**src/rtl/wb_rr_arbiter.sv**
```systemverilog
// Two-master, one-slave Wishbone B4 classic arbiter with round-robin tie-break and cyc-held ownership.
// Optional slave watchdog enabled by defining WB_ARB_TIMEOUT_EN.
module wb_rr_arbiter #(
  parameter int DATA_WIDTH  = 128,
  parameter int ADDR_WIDTH  = 32,
  parameter int GRANULARITY = 8,
  parameter int TIMEOUT     = 255
) (
  input  logic                              clk,
  input  logic                              rst,
  input  logic [ADDR_WIDTH-1:0]             m0_adr_i,
  input  logic [DATA_WIDTH-1:0]             m0_dat_i,
  output logic [DATA_WIDTH-1:0]             m0_dat_o,
  input  logic                              m0_we_i,
  input  logic [DATA_WIDTH/GRANULARITY-1:0] m0_sel_i,
  input  logic                              m0_stb_i,
  input  logic                              m0_cyc_i,
  output logic                              m0_ack_o,
  output logic                              m0_err_o,
  input  logic [ADDR_WIDTH-1:0]             m1_adr_i,
  input  logic [DATA_WIDTH-1:0]             m1_dat_i,
  output logic [DATA_WIDTH-1:0]             m1_dat_o,
  input  logic                              m1_we_i,
  input  logic [DATA_WIDTH/GRANULARITY-1:0] m1_sel_i,
  input  logic                              m1_stb_i,
  input  logic                              m1_cyc_i,
  output logic                              m1_ack_o,
  output logic                              m1_err_o,
  output logic [ADDR_WIDTH-1:0]             s_adr_o,
  output logic [DATA_WIDTH-1:0]             s_dat_o,
  input  logic [DATA_WIDTH-1:0]             s_dat_i,
  output logic                              s_we_o,
  output logic [DATA_WIDTH/GRANULARITY-1:0] s_sel_o,
  output logic                              s_stb_o,
  output logic                              s_cyc_o,
  input  logic                              s_ack_i,
  input  logic                              s_err_i,
  output logic [1:0]                        grant_o
);

  localparam int SW = DATA_WIDTH / GRANULARITY;

  if (TIMEOUT < 1 || TIMEOUT > 65535) begin : g_bad_timeout
    $error("wb_rr_arbiter: TIMEOUT must be within 1..65535");
  end

  // Encoding doubles as the one-hot grant vector.
  typedef enum logic [1:0] {
    IDLE = 2'b00,
    OWN0 = 2'b01,
    OWN1 = 2'b10
  } state_t;

  state_t state, state_next;
  logic   last, last_next;   // last winner: 0 = m0, 1 = m1

  // NOTE: state registers use non-blocking assignments so every flop samples pre-edge values.
  always_ff @(posedge clk) begin
    if (!rst) begin
      state <= IDLE;
      last  <= 1'b1;
    end else begin
      state <= state_next;
      last  <= last_next;
    end
  end

  // NOTE: defaults first so no path through the case leaves a variable unassigned (no latch).
  always_comb begin
    state_next = state;
    last_next  = last;
    unique case (state)
      IDLE: begin
        if (m0_cyc_i && m1_cyc_i) begin
          state_next = last ? OWN0 : OWN1;
          last_next  = ~last;
        end else if (m0_cyc_i) begin
          state_next = OWN0;
          last_next  = 1'b0;
        end else if (m1_cyc_i) begin
          state_next = OWN1;
          last_next  = 1'b1;
        end
      end
      OWN0:    if (!m0_cyc_i) state_next = IDLE;
      OWN1:    if (!m1_cyc_i) state_next = IDLE;
      default: state_next = IDLE;
    endcase
  end

  // Gating with rst blanks the slave side immediately when reset is asserted mid-transfer.
  logic own0, own1, stb_raw, to_hit;
  assign own0    = rst && (state == OWN0);
  assign own1    = rst && (state == OWN1);
  assign stb_raw = (own0 && m0_cyc_i && m0_stb_i) || (own1 && m1_cyc_i && m1_stb_i);

`ifdef WB_ARB_TIMEOUT_EN
  logic [15:0] to_cnt;

  assign to_hit = (to_cnt == 16'(TIMEOUT));

  always_ff @(posedge clk) begin
    if (!rst) begin
      to_cnt <= '0;
    end else if ((state_next != state) || to_hit || s_ack_i || s_err_i) begin
      to_cnt <= '0;
    end else if (stb_raw) begin
      to_cnt <= to_cnt + 16'd1;
    end
  end
`else
  assign to_hit = 1'b0;
`endif

  always_comb begin
    s_adr_o = '0;
    s_dat_o = '0;
    s_we_o  = 1'b0;
    s_sel_o = '0;
    if (own0) begin
      s_adr_o = m0_adr_i;
      s_dat_o = m0_dat_i;
      s_we_o  = m0_we_i;
      s_sel_o = m0_sel_i;
    end else if (own1) begin
      s_adr_o = m1_adr_i;
      s_dat_o = m1_dat_i;
      s_we_o  = m1_we_i;
      s_sel_o = m1_sel_i;
    end
  end

  assign s_cyc_o  = (own0 && m0_cyc_i) || (own1 && m1_cyc_i);
  assign s_stb_o  = stb_raw && !to_hit;
  assign grant_o  = {own1, own0};

  // Responses also require the owner's cyc, so an abandoned cycle never sees a late ack.
  assign m0_ack_o = own0 && m0_cyc_i && s_ack_i;
  assign m1_ack_o = own1 && m1_cyc_i && s_ack_i;
  assign m0_err_o = own0 && ((m0_cyc_i && s_err_i) || to_hit);
  assign m1_err_o = own1 && ((m1_cyc_i && s_err_i) || to_hit);
  assign m0_dat_o = s_dat_i;
  assign m1_dat_o = s_dat_i;

  logic [SW-1:0] unused_sw;
  assign unused_sw = '0;

endmodule

```
**config.mk**
```make
export PLATFORM = asap7
export DESIGN_NAME = wb_rr_arbiter
export DESIGN_NICKNAME = d
export VERILOG_FILES = /design/src/rtl/wb_rr_arbiter.sv
export SDC_FILE = /design/constraint.sdc
export NUM_CORES = 1
export LEC_CHECK = 0
export BUFFER_PORTS_ARGS = -buffer_cell BUFx2_ASAP7_75t_R
export CORE_AREA = 1 1 31.2 31.4
export CORNER = TC
export DETAILED_ROUTE_END_ITERATION = 8
export DIE_AREA = 0 0 32.2 32.4
export SLEW_MARGIN = 20
export SYNTH_ARGS = -nofsm -noshare
export SYNTH_HDL_FRONTEND = slang
export SYNTH_SLANG_ARGS = --single-unit
```
**constraint.sdc**
```tcl
# times in ps, capacitances in fF
create_clock -name clk -period 270 [get_ports clk]
set_clock_uncertainty 15 [all_clocks]
set_input_delay 13.5 -clock clk [delete_from_list [all_inputs] [get_ports clk]]
set_output_delay 13.5 -clock clk [all_outputs]
set_load 2 [all_outputs]
```
== Yosys cells after proc, flatten, opt, wreduce, memory -nomap -nowiden ==
Index checks and enable logic that the tools add are counted.
Widths: inputs -> output; s select.
Operators by class
  mux-type cells: 18
  equal/unequal tests: 5
  reductions and logical operators: 19
  bitwise logic cells: 1
Operator list (number)
  $mux 128: 2
  $mux 32: 2
  $mux 16: 2
  $logic_and 1x1->1: 13
  $mux 2: 6
  $pmux 2 s3: 1
  $mux 1: 5
  $ne 2x2->1 const B: 2
  $ne 4x4->1 const B: 1
  $reduce_and 3->1: 1
  $reduce_bool 3->1: 1
  $eq 2x1->1 const B: 1
  $eq 2x2->1 const B: 1
  $logic_not 2->1: 1
  $logic_or 1x1->1: 2
  $reduce_and 2->1: 1
  $not 1->1: 1
Storage, ports and cells
  input port bits: 490
  output and inout bits: 441
  register bits: 3
  logic and storage cells: 45

== Logic depth before layout (Yosys ltp) ==
Gate-level depths: netlist of the first run.
  depth after elaboration: 5
  gate-level depth with buffers: 5
  depth with buffers taken out: 3

== Least setup slack after synthesis of the first run ==
Ideal clock, no wire load.
  path kind: reg-to-output
  from: register state[0]
  to: output port m0_ack_o
  cell stages (with the launch flop): 6
  data required time: 241.5 ps
  path slack: 58.6 ps
  arrival time: 182.9 ps
  buffers on the path: 2
  cells stage by stage: DFFHQNx1 INVx2 AND3x4 BUFx12f BUFx12f AND3x2
Between the ends
  longest elaborated chain between the ends: 4
Ends and longest elaborated chain
  start, declared: RTL line 54  | state_t state, state_next;
  start signal, assigned: RTL line 63  | state <= state_next;
  $eq 2x1->1: RTL line 93  | assign own0 = rst && (state == OWN0);
  $logic_and 1x1->1: RTL line 93
  $logic_and 1x1->1 (2 in series): RTL line 138  | assign m0_ack_o = own0 && m0_cyc_i && s_ack_i;
  end, declared: RTL line 18  | output logic m0_ack_o,
No other way between the ends.

== Worst setup path in the final report of the first run ==
  from: register state[1]
  to: output port s_dat_o[116]
Between the ends
  longest elaborated chain between the ends: 4
  elaborated cells between the ends (all ways): 6
  those cells by class: 2 x eq/ne; 2 x mux; 2 x reduce/logical
Ends and longest elaborated chain
  $eq 2x2->1: RTL line 94  | assign own1 = rst && (state == OWN1);
  $logic_and 1x1->1: RTL line 94
  $mux 128: RTL line 125  | end else if (own1) begin
  $mux 128 *: RTL line 120  | if (own0) begin
  end, declared: RTL line 30  | output logic [DATA_WIDTH-1:0] s_dat_o,
Every way passes the cells marked *; elsewhere a longest branch is shown, timed or not.

==> flow_summary.ini, run 1 <==
[worst_setup_path]
cp_slowest_stage_delay_ps = 61
worst-path-buf-inv = 4
crit_type = reg -> out
cp_max_fo = 7
critPathRequiredTime_ps = 242
slowest_stage = DFFHQNx1
crit_top_cell = BUFx6f
startpoint_type = flop
reg2reg_slack_ps = 75
arrival_ps = 281
critPathTopFamily = buffers and inverters
path_cells = INVx2 -> AND3x4 -> BUFx6f -> BUFx4 -> AO22x2 -> BUFx6f
end_kind = primary output

[die]
row_count = 112
ios = 931
fp.dieArea_sq_um = 1040
floorplan.initialDensity = 0.0587
die_y_um = 32.4
core_sq_um = 911
die_x_um = 32.2

[finish]
drive_gt1_frac = 0.982
finalNetCount = 1280
post-route-util = 0.0997
diodes = 0
design_area_sq_um = 90.9
areaGrowthSynthToFinish_pct = 69.8

[logic_synthesis]
synth_area_per_cell_sq_um = 0.107
ys_types = 16
synthCells = 499
yosys-top-cells-area = AO22x2, BUFx2, BUFx6f
seq_area_frac_synth = 0.0163
yosysTopAreaCell = AO22x2
synth_nets = 989
synth_seq_cells = 3
syn_area_sq_um = 53.5
synth_top_area_frac = 0.485
synth_warnings = 1

[global_routing]
overflow = 0
grt_pass1_vias = 6641
groute.usage.overall = 0.0647
grt_max_degree = 44
grt_first_pass_wirelength_um = 7130

[clocking]
cts_htree_levels = 1
clockBufferDepth = 2
cts-root-buf = BUFx8
clock-sinks = 3
cts_buffers = 3
cts_tree = done
clk_pin_slew_worst_paths_ps = 9
insertion_delay_ps = 41

[power]
irDropWorstVdd_uv = 1820
power.density_nw_per_um2 = 3940
p_leak_nw = 116
power_uw = 358

[route]
first_iter_violations = 49
antenna_left = 0
drtPass1Iterations = 3
via_count = 6844
m2_length_um = 1860
route.final.wire_length_um = 6070
drc = 0
wire_per_inst_um = 5.67
wl_m3_um = 1730
wl_m4_um = 1240
routed_via_density = 6.40

[timing]
rsz0062_at_grt = yes
relSlewSlack = 0.824
final-hold-violation-count = 0
period_share = 1.15
tightestPinTransition_ps = 56.5
fmax_mhz = 3230
slew_violations = 0
fin_crit_ps = 310
setup_slack_ps = -39.7
final-setup-viol-count = 183

[placement]
io_buffer_count = 546
place_area_sq_um = 79.2
routabilityCongestion = 0.596
place_hpwl_um = 5360

[run]
cap_viol_max_count = 0

[hold_path]
holdCritPathClass = in -> reg

[run_status]
status = finished, violations left
violations = setup timing
tightest hold or removal path: cells and delay by family:
kind,cells,cell delay (ps)
and+or+nand+nor,1,22
buffers and inverters,2,43
cells by family after synthesis:
kind of cell,Yosys count,synth area share
DFF,3,0.0163
and+or+nand+nor,14,0.0289
AOI/OAI and AO/OA,179,0.488
buffers and inverters,303,0.467
metrics by stage:
| step | TNS [ps] | instances | hold slack (ps) | setup slack [ps] |
|---|---|---|---|---|
| global placement | -403 | 1043 | 12.1 | -16.0 |
| detailed placement | -393 | 1043 | 12.1 | -12.5 |
| finish | -5248 | 1070 | 12.0 | -39.7 |
| global route | -7863 | 1070 | 12.0 | -54.3 |
| floorplan | 0 | 499 | 1.27 | 58.6 |
| CTS | -6304 | 1067 | 11.8 | -45.1 |
layer usage:
metal	vias up	share of wire	track usage
M1	2151	-	-
M6	14	0.029	0.0183
M3	828	0.28	0.0799
M2	3061	0.31	0.110
M4	583	0.20	0.0697
M7	-	0.0021	0.00113
M5	207	0.17	0.0618
what timing repair did:
action                     4_1_cts  5_1_grt
gates cloned                     8        3
setup buffers                    9        1
setup endpoints to repair      182      185
gates resized for setup        173       59
pin swaps                       20       25
hold endpoints to repair         2        0
hold buffers                     3        0
layout make-up:
cell class | instances | area [sq um]
clock buffers | 4 | 0.598
fillers | 3513 | 820
inverters | 5 | 0.248
multi-input cells | 194 | 27.7
flip-flops and latches | 3 | 0.889
well taps | 281 | 8.19
repair buffers | 583 | 53.2
cell usage in the layout, fill, tap and decap left out:
cell	count
BUFx2	450
BUFx6f	94
DFFHQNx1	2
INVx2	2
INVx1	3
AND4x2	1
BUFx16f	4
BUFx8	3
AO33x2	1
BUFx4f	1
BUFx4	2
BUFx24	2
OR3x1	2
AO22x2	178
BUFx3	22
DFFHQNx2	1
NOR2x1	1
AND3x2	3
AND3x4	2
BUFx12f	9
AND4x1	2
AND3x1	4
worst paths after layout:
path | startpoint | endpoint | depth (start not counted)
setup / recovery | state[1] | s_dat_o[116] | 6
hold / removal | m0_cyc_i | state[0] | 3
setup reg to reg | state[0] | state[0] | 5
hold reg to reg | last | last | 2
cell usage after synthesis:
library cell  number
AND3x1             4
INVx2              2
NOR2x1             1
AND4x1             2
AND3x4             2
AND4x2             1
DFFHQNx1           3
INVx1              3
OR3x1              2
BUFx4f            16
AO33x2             1
AND3x2             2
BUFx2            258
BUFx6f            19
AO22x2           178
BUFx12f            5
power breakdown:
part / total, mW / internal [mW] / switching [mW]
clock: 0.0493 / 0.0409 / 0.00836
sequential: 0.0159 / 0.0146 / 0.00127
combinational: 0.292 / 0.174 / 0.119
total: 0.358 / 0.229 / 0.128
flip-flops by register name, indices dropped and copies added (netlist names):
register  flops
state         2
last          1
Note: power is estimated with default switching activity, not from simulation.
==> run 2: changes to the inputs <==
--- a/config.mk
+++ b/config.mk
@@ -10,6 +10,7 @@
 export CORNER = TC
 export DETAILED_ROUTE_END_ITERATION = 8
 export DIE_AREA = 0 0 32.2 32.4
+export PLACE_DENSITY = 0.3
 export SLEW_MARGIN = 20
 export SYNTH_ARGS = -nofsm -noshare
 export SYNTH_HDL_FRONTEND = slang
==> run 2 against run 1 <==
Net effect: the flow still finishes with violations (setup timing); largest power group unchanged; critical path type unchanged; sequential cell count unchanged; final cell count up 3.5%; clock power about the same; final area up 7.4%; highest routed layer unchanged; global-route usage down 1.6 points; die area unchanged.
==> flow_summary.ini, run 2 (synthesis results as in run 1) <==
[global_routing]
overflow = 0
grt_first_pass_wirelength_um = 5640
grt_max_degree = 38
groute.usage.overall = 0.0482
grt_pass1_vias = 6690

[power]
power_uw = 369
power.internal_uw = 246
clockPowerShare = 0.133
irDropWorstVdd_uv = 1180
power_switching_uw = 123
power.density_nw_per_um2 = 3780
pwr-share-seq = 0.042
swShare = 0.334
combinationalPowerShare = 0.824
p_leak_nw = 132

[route]
route.final.wire_length_um = 4730
first_iter_violations = 34
via_count = 6751
routed_via_density = 6.10
antenna_left = 0
wire_per_inst_um = 4.27
drc = 0
drtPass1Iterations = 3

[timing]
slew_violations = 0
setup_slack_ps = -50.0
final-hold-violation-count = 0
fin_crit_ps = 320
fmax_mhz = 3130
tightestPinTransition_ps = 74.3
period_share = 1.19
rsz0062_at_grt = yes
relSlewSlack = 0.768
final-setup-viol-count = 184
holdWs_ps = 0.473

[clocking]
clockBufferDepth = 2
clock-sinks = 3
cts-root-buf = BUFx8
cts_buffers = 3
insertion_delay_ps = 41
clk_pin_slew_worst_paths_ps = 9
cts_tree = done
cts_htree_levels = 1

[die]
fp.dieArea_sq_um = 1040
floorplan.initialDensity = 0.0587
die_x_um = 32.2
core_sq_um = 911
row_count = 112
die_y_um = 32.4
ios = 931

[worst_setup_path]
cp_max_fo = 17
end_kind = primary output
slowest_stage = DFFHQNx1
arrival_ps = 291
crit_type = reg -> out
startpoint_type = flop
cp_slowest_stage_delay_ps = 53
critPathRequiredTime_ps = 242
path_cells = BUFx3 -> INVx3 -> AND3x4 -> BUFx6f -> BUFx12f -> AO22x2 -> BUFx2

[placement]
pre_cts_slack_ps = -20.8
io_buffer_count = 546
place_hpwl_um = 3950
routabilityCongestion = 0.615
placedCellCount = 1051

[run]
cap_viol_max_count = 0

[finish]
post-route-util = 0.107
most-common-layout-cells = BUFx2, AO22x2, BUFx6f
largest_reg_flops = 2
areaGrowthSynthToFinish_pct = 82.3
multi_input_area_sq_um = 27.9
reg_top3 = state (2), last (1)
drive_gt1_frac = 0.983
final-seq-area_sq_um = 0.875
diodes = 0
finalNetCount = 1317
n_fill_cell = 3567
final_common_cell = BUFx2
max_flop_register = state
stdcell_count = 1107

[run_status]
violations = setup timing
status = finished, violations left

[hold_path]
holdCritPathClass = in -> reg
-- run 2: changes by cell type in the layout (fill, tap and decap cells not counted), sizes merged --
cell | previous run | this run
BUF | 587 | 625
AND3 | 9 | 8
-- run 2: timing repair --
| action | in CTS | in global routing |
|---|---|---|
| pin swaps | 23 | 26 |
| setup buffers | 11 | 18 |
| hold buffers | 3 | 0 |
| endpoints found under the setup margin | 174 | 185 |
| resized for setup | 191 | 114 |
| gates cloned | 14 | 12 |
| endpoints found under the hold margin | 2 | 0 |
-- run 2: layout make-up --
class                   instances  area share
multi-input cells             193       0.286
well taps                     281      0.0840
clock buffers                   4     0.00613
inverters                       5     0.00269
repair buffers                621       0.613
flip-flops and latches          3     0.00896
-- run 2: routing by layer --
metal | wire (um) | vias to the layer above | share of wire | GRT usage
M1 | - | 2223 | - | -
M2 | 1380 | 3058 | 0.29 | 0.0747
M3 | 1480 | 736 | 0.31 | 0.0671
M4 | 892 | 546 | 0.19 | 0.0480
M5 | 791 | 182 | 0.17 | 0.0460
M6 | 166 | 6 | 0.035 | 0.0176
M7 | 17 | - | 0.0036 | 0.00166
-- run 2: worst paths after layout --
kind | from | endpoint | slack (ps) | cells past startpoint
setup / recovery | state[1] | s_dat_o[8] | -50 | 7
hold / removal | rst | last | 0.5 | 3
setup reg to reg | state[0] | state[0] | 67 | 6
hold reg to reg | last | last | 75 | 2
-- run 2: critical path, delay by kind of cell, from the launching register on --
kind,cells,cell delay [ps]
simple gates,1,28
flops,1,53
buf+inv,5,114
compound gates,1,30
-- run 2: through the flow --
| stage | instance area [sq um] | TNS, ps |
|---|---|---|
| after floorplan | 53.5 | 0 |
| after global placement | 79.7 | -278 |
| after detailed placement | 79.7 | -302 |
| after CTS | 90.7 | -4735 |
| after global routing | 97.6 | -8088 |
| final | 97.6 | -6335 |
-- run 2: power by group through the flow --
| stage | logic (mW) | registers [mW] | clock network, mW |
|---|---|---|---|
| after floorplan | 0.192 | 0.0162 | 0 |
| after global placement | 0.243 | 0.0162 | 0 |
| after detailed placement | 0.242 | 0.0162 | 0 |
| after CTS | 0.284 | 0.0155 | 0.0492 |
| after global routing | 0.319 | 0.0156 | 0.0507 |
| final | 0.304 | 0.0155 | 0.0493 |
==> run 3: changes to the inputs <==
--- a/config.mk
+++ b/config.mk
@@ -6,12 +6,11 @@
 export NUM_CORES = 1
 export LEC_CHECK = 0
 export BUFFER_PORTS_ARGS = -buffer_cell BUFx2_ASAP7_75t_R
-export CORE_AREA = 1 1 31.2 31.4
+export CORE_AREA = 1 1 30.4 30.6
 export CORNER = TC
 export DETAILED_ROUTE_END_ITERATION = 8
-export DIE_AREA = 0 0 32.2 32.4
+export DIE_AREA = 0 0 31.4 31.6
 export PLACE_DENSITY = 0.3
-export SLEW_MARGIN = 20
 export SYNTH_ARGS = -nofsm -noshare
 export SYNTH_HDL_FRONTEND = slang
 export SYNTH_SLANG_ARGS = --single-unit
==> constraint.sdc (replaced) <==
# times in ps, capacitances in fF
create_clock -name clk -period 370 [get_ports clk]
set_clock_uncertainty 15 [all_clocks]
set_input_delay 18.5 -clock clk [delete_from_list [all_inputs] [get_ports clk]]
set_output_delay 18.5 -clock clk [all_outputs]
set_load 2 [all_outputs]
==> run 3 against run 2 <==
Net effect: the run now ends clean; die area decreased by 4.9%; final cell count decreased by 6.2%; sequential share of layout area increased by 0.22 points; final area decreased by 19%; first-iteration DRC count increased to 4.0 times the previous value; via count decreased by 4.7%; critical path depth decreased by 2; total power decreased by 40%; clock-buffer cell count unchanged; clock power decreased by 27%; non-clock buffer count decreased by 61; critical path type unchanged; largest cell class unchanged.
==> flow_summary.ini, run 3 (synthesis results as in run 1) <==
[run_status]
status = complete, no violations

[global_routing]
m2_usage = 0.0857
groute.usage.overall = 0.0540
busiest_layer = M2
overflow = 0
grt_pass1_vias = 6294
grt_max_degree = 54
m4_usage = 0.0549
grt_first_pass_wirelength_um = 5900
use_m3 = 0.0806

[timing]
slew_violations = 0
final-hold-violation-count = 0
setup_slack_ps = 14.9
tightestPinTransition_ps = 97.9
fin_crit_ps = 355
period_share = 0.960
holdWs_ps = 10.6
fmax_mhz = 2820
final-setup-viol-count = 0
relSlewSlack = 0.694
rsz0062_at_grt = yes

[worst_setup_path]
arrival_ps = 322
critPathRequiredTime_ps = 337
end_kind = primary output
startpoint_type = flop
cp_max_fo = 45
slowest_stage = DFFHQNx1
cp_slowest_stage_delay_ps = 69
path_cells = INVx2 -> AND3x4 -> BUFx6f -> AO22x2 -> BUFx2
crit_type = reg -> out

[placement]
place_hpwl_um = 4340
io_buffer_count = 546
placedCellCount = 1031
pre_cts_slack_ps = 62.0
routabilityCongestion = 0.595

[route]
via_count = 6436
drc = 0
route.final.wire_length_um = 4760
first_iter_violations = 135
antenna_left = 0
wire_per_inst_um = 4.58
routed_via_density = 6.20
drtPass1Iterations = 5

[clocking]
clk_pin_slew_worst_paths_ps = 9
cts_htree_levels = 1
clock-sinks = 3
cts_tree = done
cts_buffers = 3
post-cts-setup-buffers = 0
clockBufferDepth = 2
cts-root-buf = BUFx8
insertion_delay_ps = 40

[finish]
finalNetCount = 1256
stdcell_count = 1038
reg_top3 = state (2), last (1)
max_flop_register = state
drive_gt1_frac = 0.980
diodes = 0
areaGrowthSynthToFinish_pct = 46.9
post-route-util = 0.0911
final_common_cell = BUFx2
largest_reg_flops = 2
most-common-layout-cells = BUFx2, AO22x2, BUFx3

[power]
power.internal_uw = 139
power.density_nw_per_um2 = 2800
clockPowerShare = 0.163
swShare = 0.367
power_switching_uw = 80.8
p_leak_nw = 80.4
pwr-share-seq = 0.053
combinationalPowerShare = 0.784
power_uw = 220
irDropWorstVdd_uv = 1240

[die]
floorplan.initialDensity = 0.0620
core_sq_um = 863
fp.dieArea_sq_um = 992
die_y_um = 31.6
row_count = 109
die_x_um = 31.4
ios = 931

[hold_path]
holdCritPathClass = in -> reg

[run]
cap_viol_max_count = 0
run 3: changes by cell type in the layout (fill, tap and decap cells not counted), moves of 2 or more:
cell / change
BUFx16f: -2
BUFx12f: -36
BUFx3: -26
BUFx6f: -88
BUFx2: +90
AND3x4: -2
run 3: cell type report:
cell class              count  area, sq um
fillers                  3417          784
multi-input cells         193         27.6
flip-flops and latches      3        0.875
repair buffers            560         41.3
inverters                   5        0.248
well taps                 273         7.96
clock buffers               4        0.598
run 3: power groups by stage:
stage               clock network (mW)  registers [mW]  logic (mW)
finish                          0.0358          0.0118       0.172
global route                    0.0375          0.0118       0.184
CTS                             0.0362          0.0118       0.178
detailed placement                   0          0.0119       0.177
global placement                     0          0.0119       0.177
floorplan                            0          0.0118       0.140
run 3: through the flow:
| stage | area, sq um | TNS, ps |
|---|---|---|
| floorplan | 53.5 | 0 |
| global placement | 77.7 | 0 |
| detailed placement | 77.7 | 0 |
| CTS | 78.5 | 0 |
| global route | 78.6 | -25.2 |
| finish | 78.6 | 0 |
run 3: final timing paths:
path	start	to	slack [ps]	cells after the start
max	state[0]	s_adr_o[12]	15	5
min	rst	state[1]	11	3
max reg2reg	state[0]	state[0]	192	4
min reg2reg	state[0]	state[1]	62	1
run 3: timing repair:
| item | 4_1_cts | 5_1_grt |
|---|---|---|
| endpoints found under the hold margin | 2 | 0 |
| hold buffers | 3 | 0 |
| setup endpoints to repair | 0 | 43 |
| gates resized for setup | 0 | 2 |
run 3: worst max-delay path: cells and delay by family (launching register included):
kind / cells / cell delay [ps]
buffers and inverters: 3 / 79
DFF: 1 / 69
and+or+nand+nor: 1 / 49
AOI/OAI and AO/OA: 1 / 45
run 3: routing by layer:
layer | part of all wire | wire length, um | vias up
M1 | - | - | 2101
M2 | 0.28 | 1350 | 2912
M3 | 0.34 | 1620 | 710
M4 | 0.19 | 921 | 527
M5 | 0.15 | 730 | 180
M6 | 0.028 | 134 | 6
M7 | 0 | 0 | -
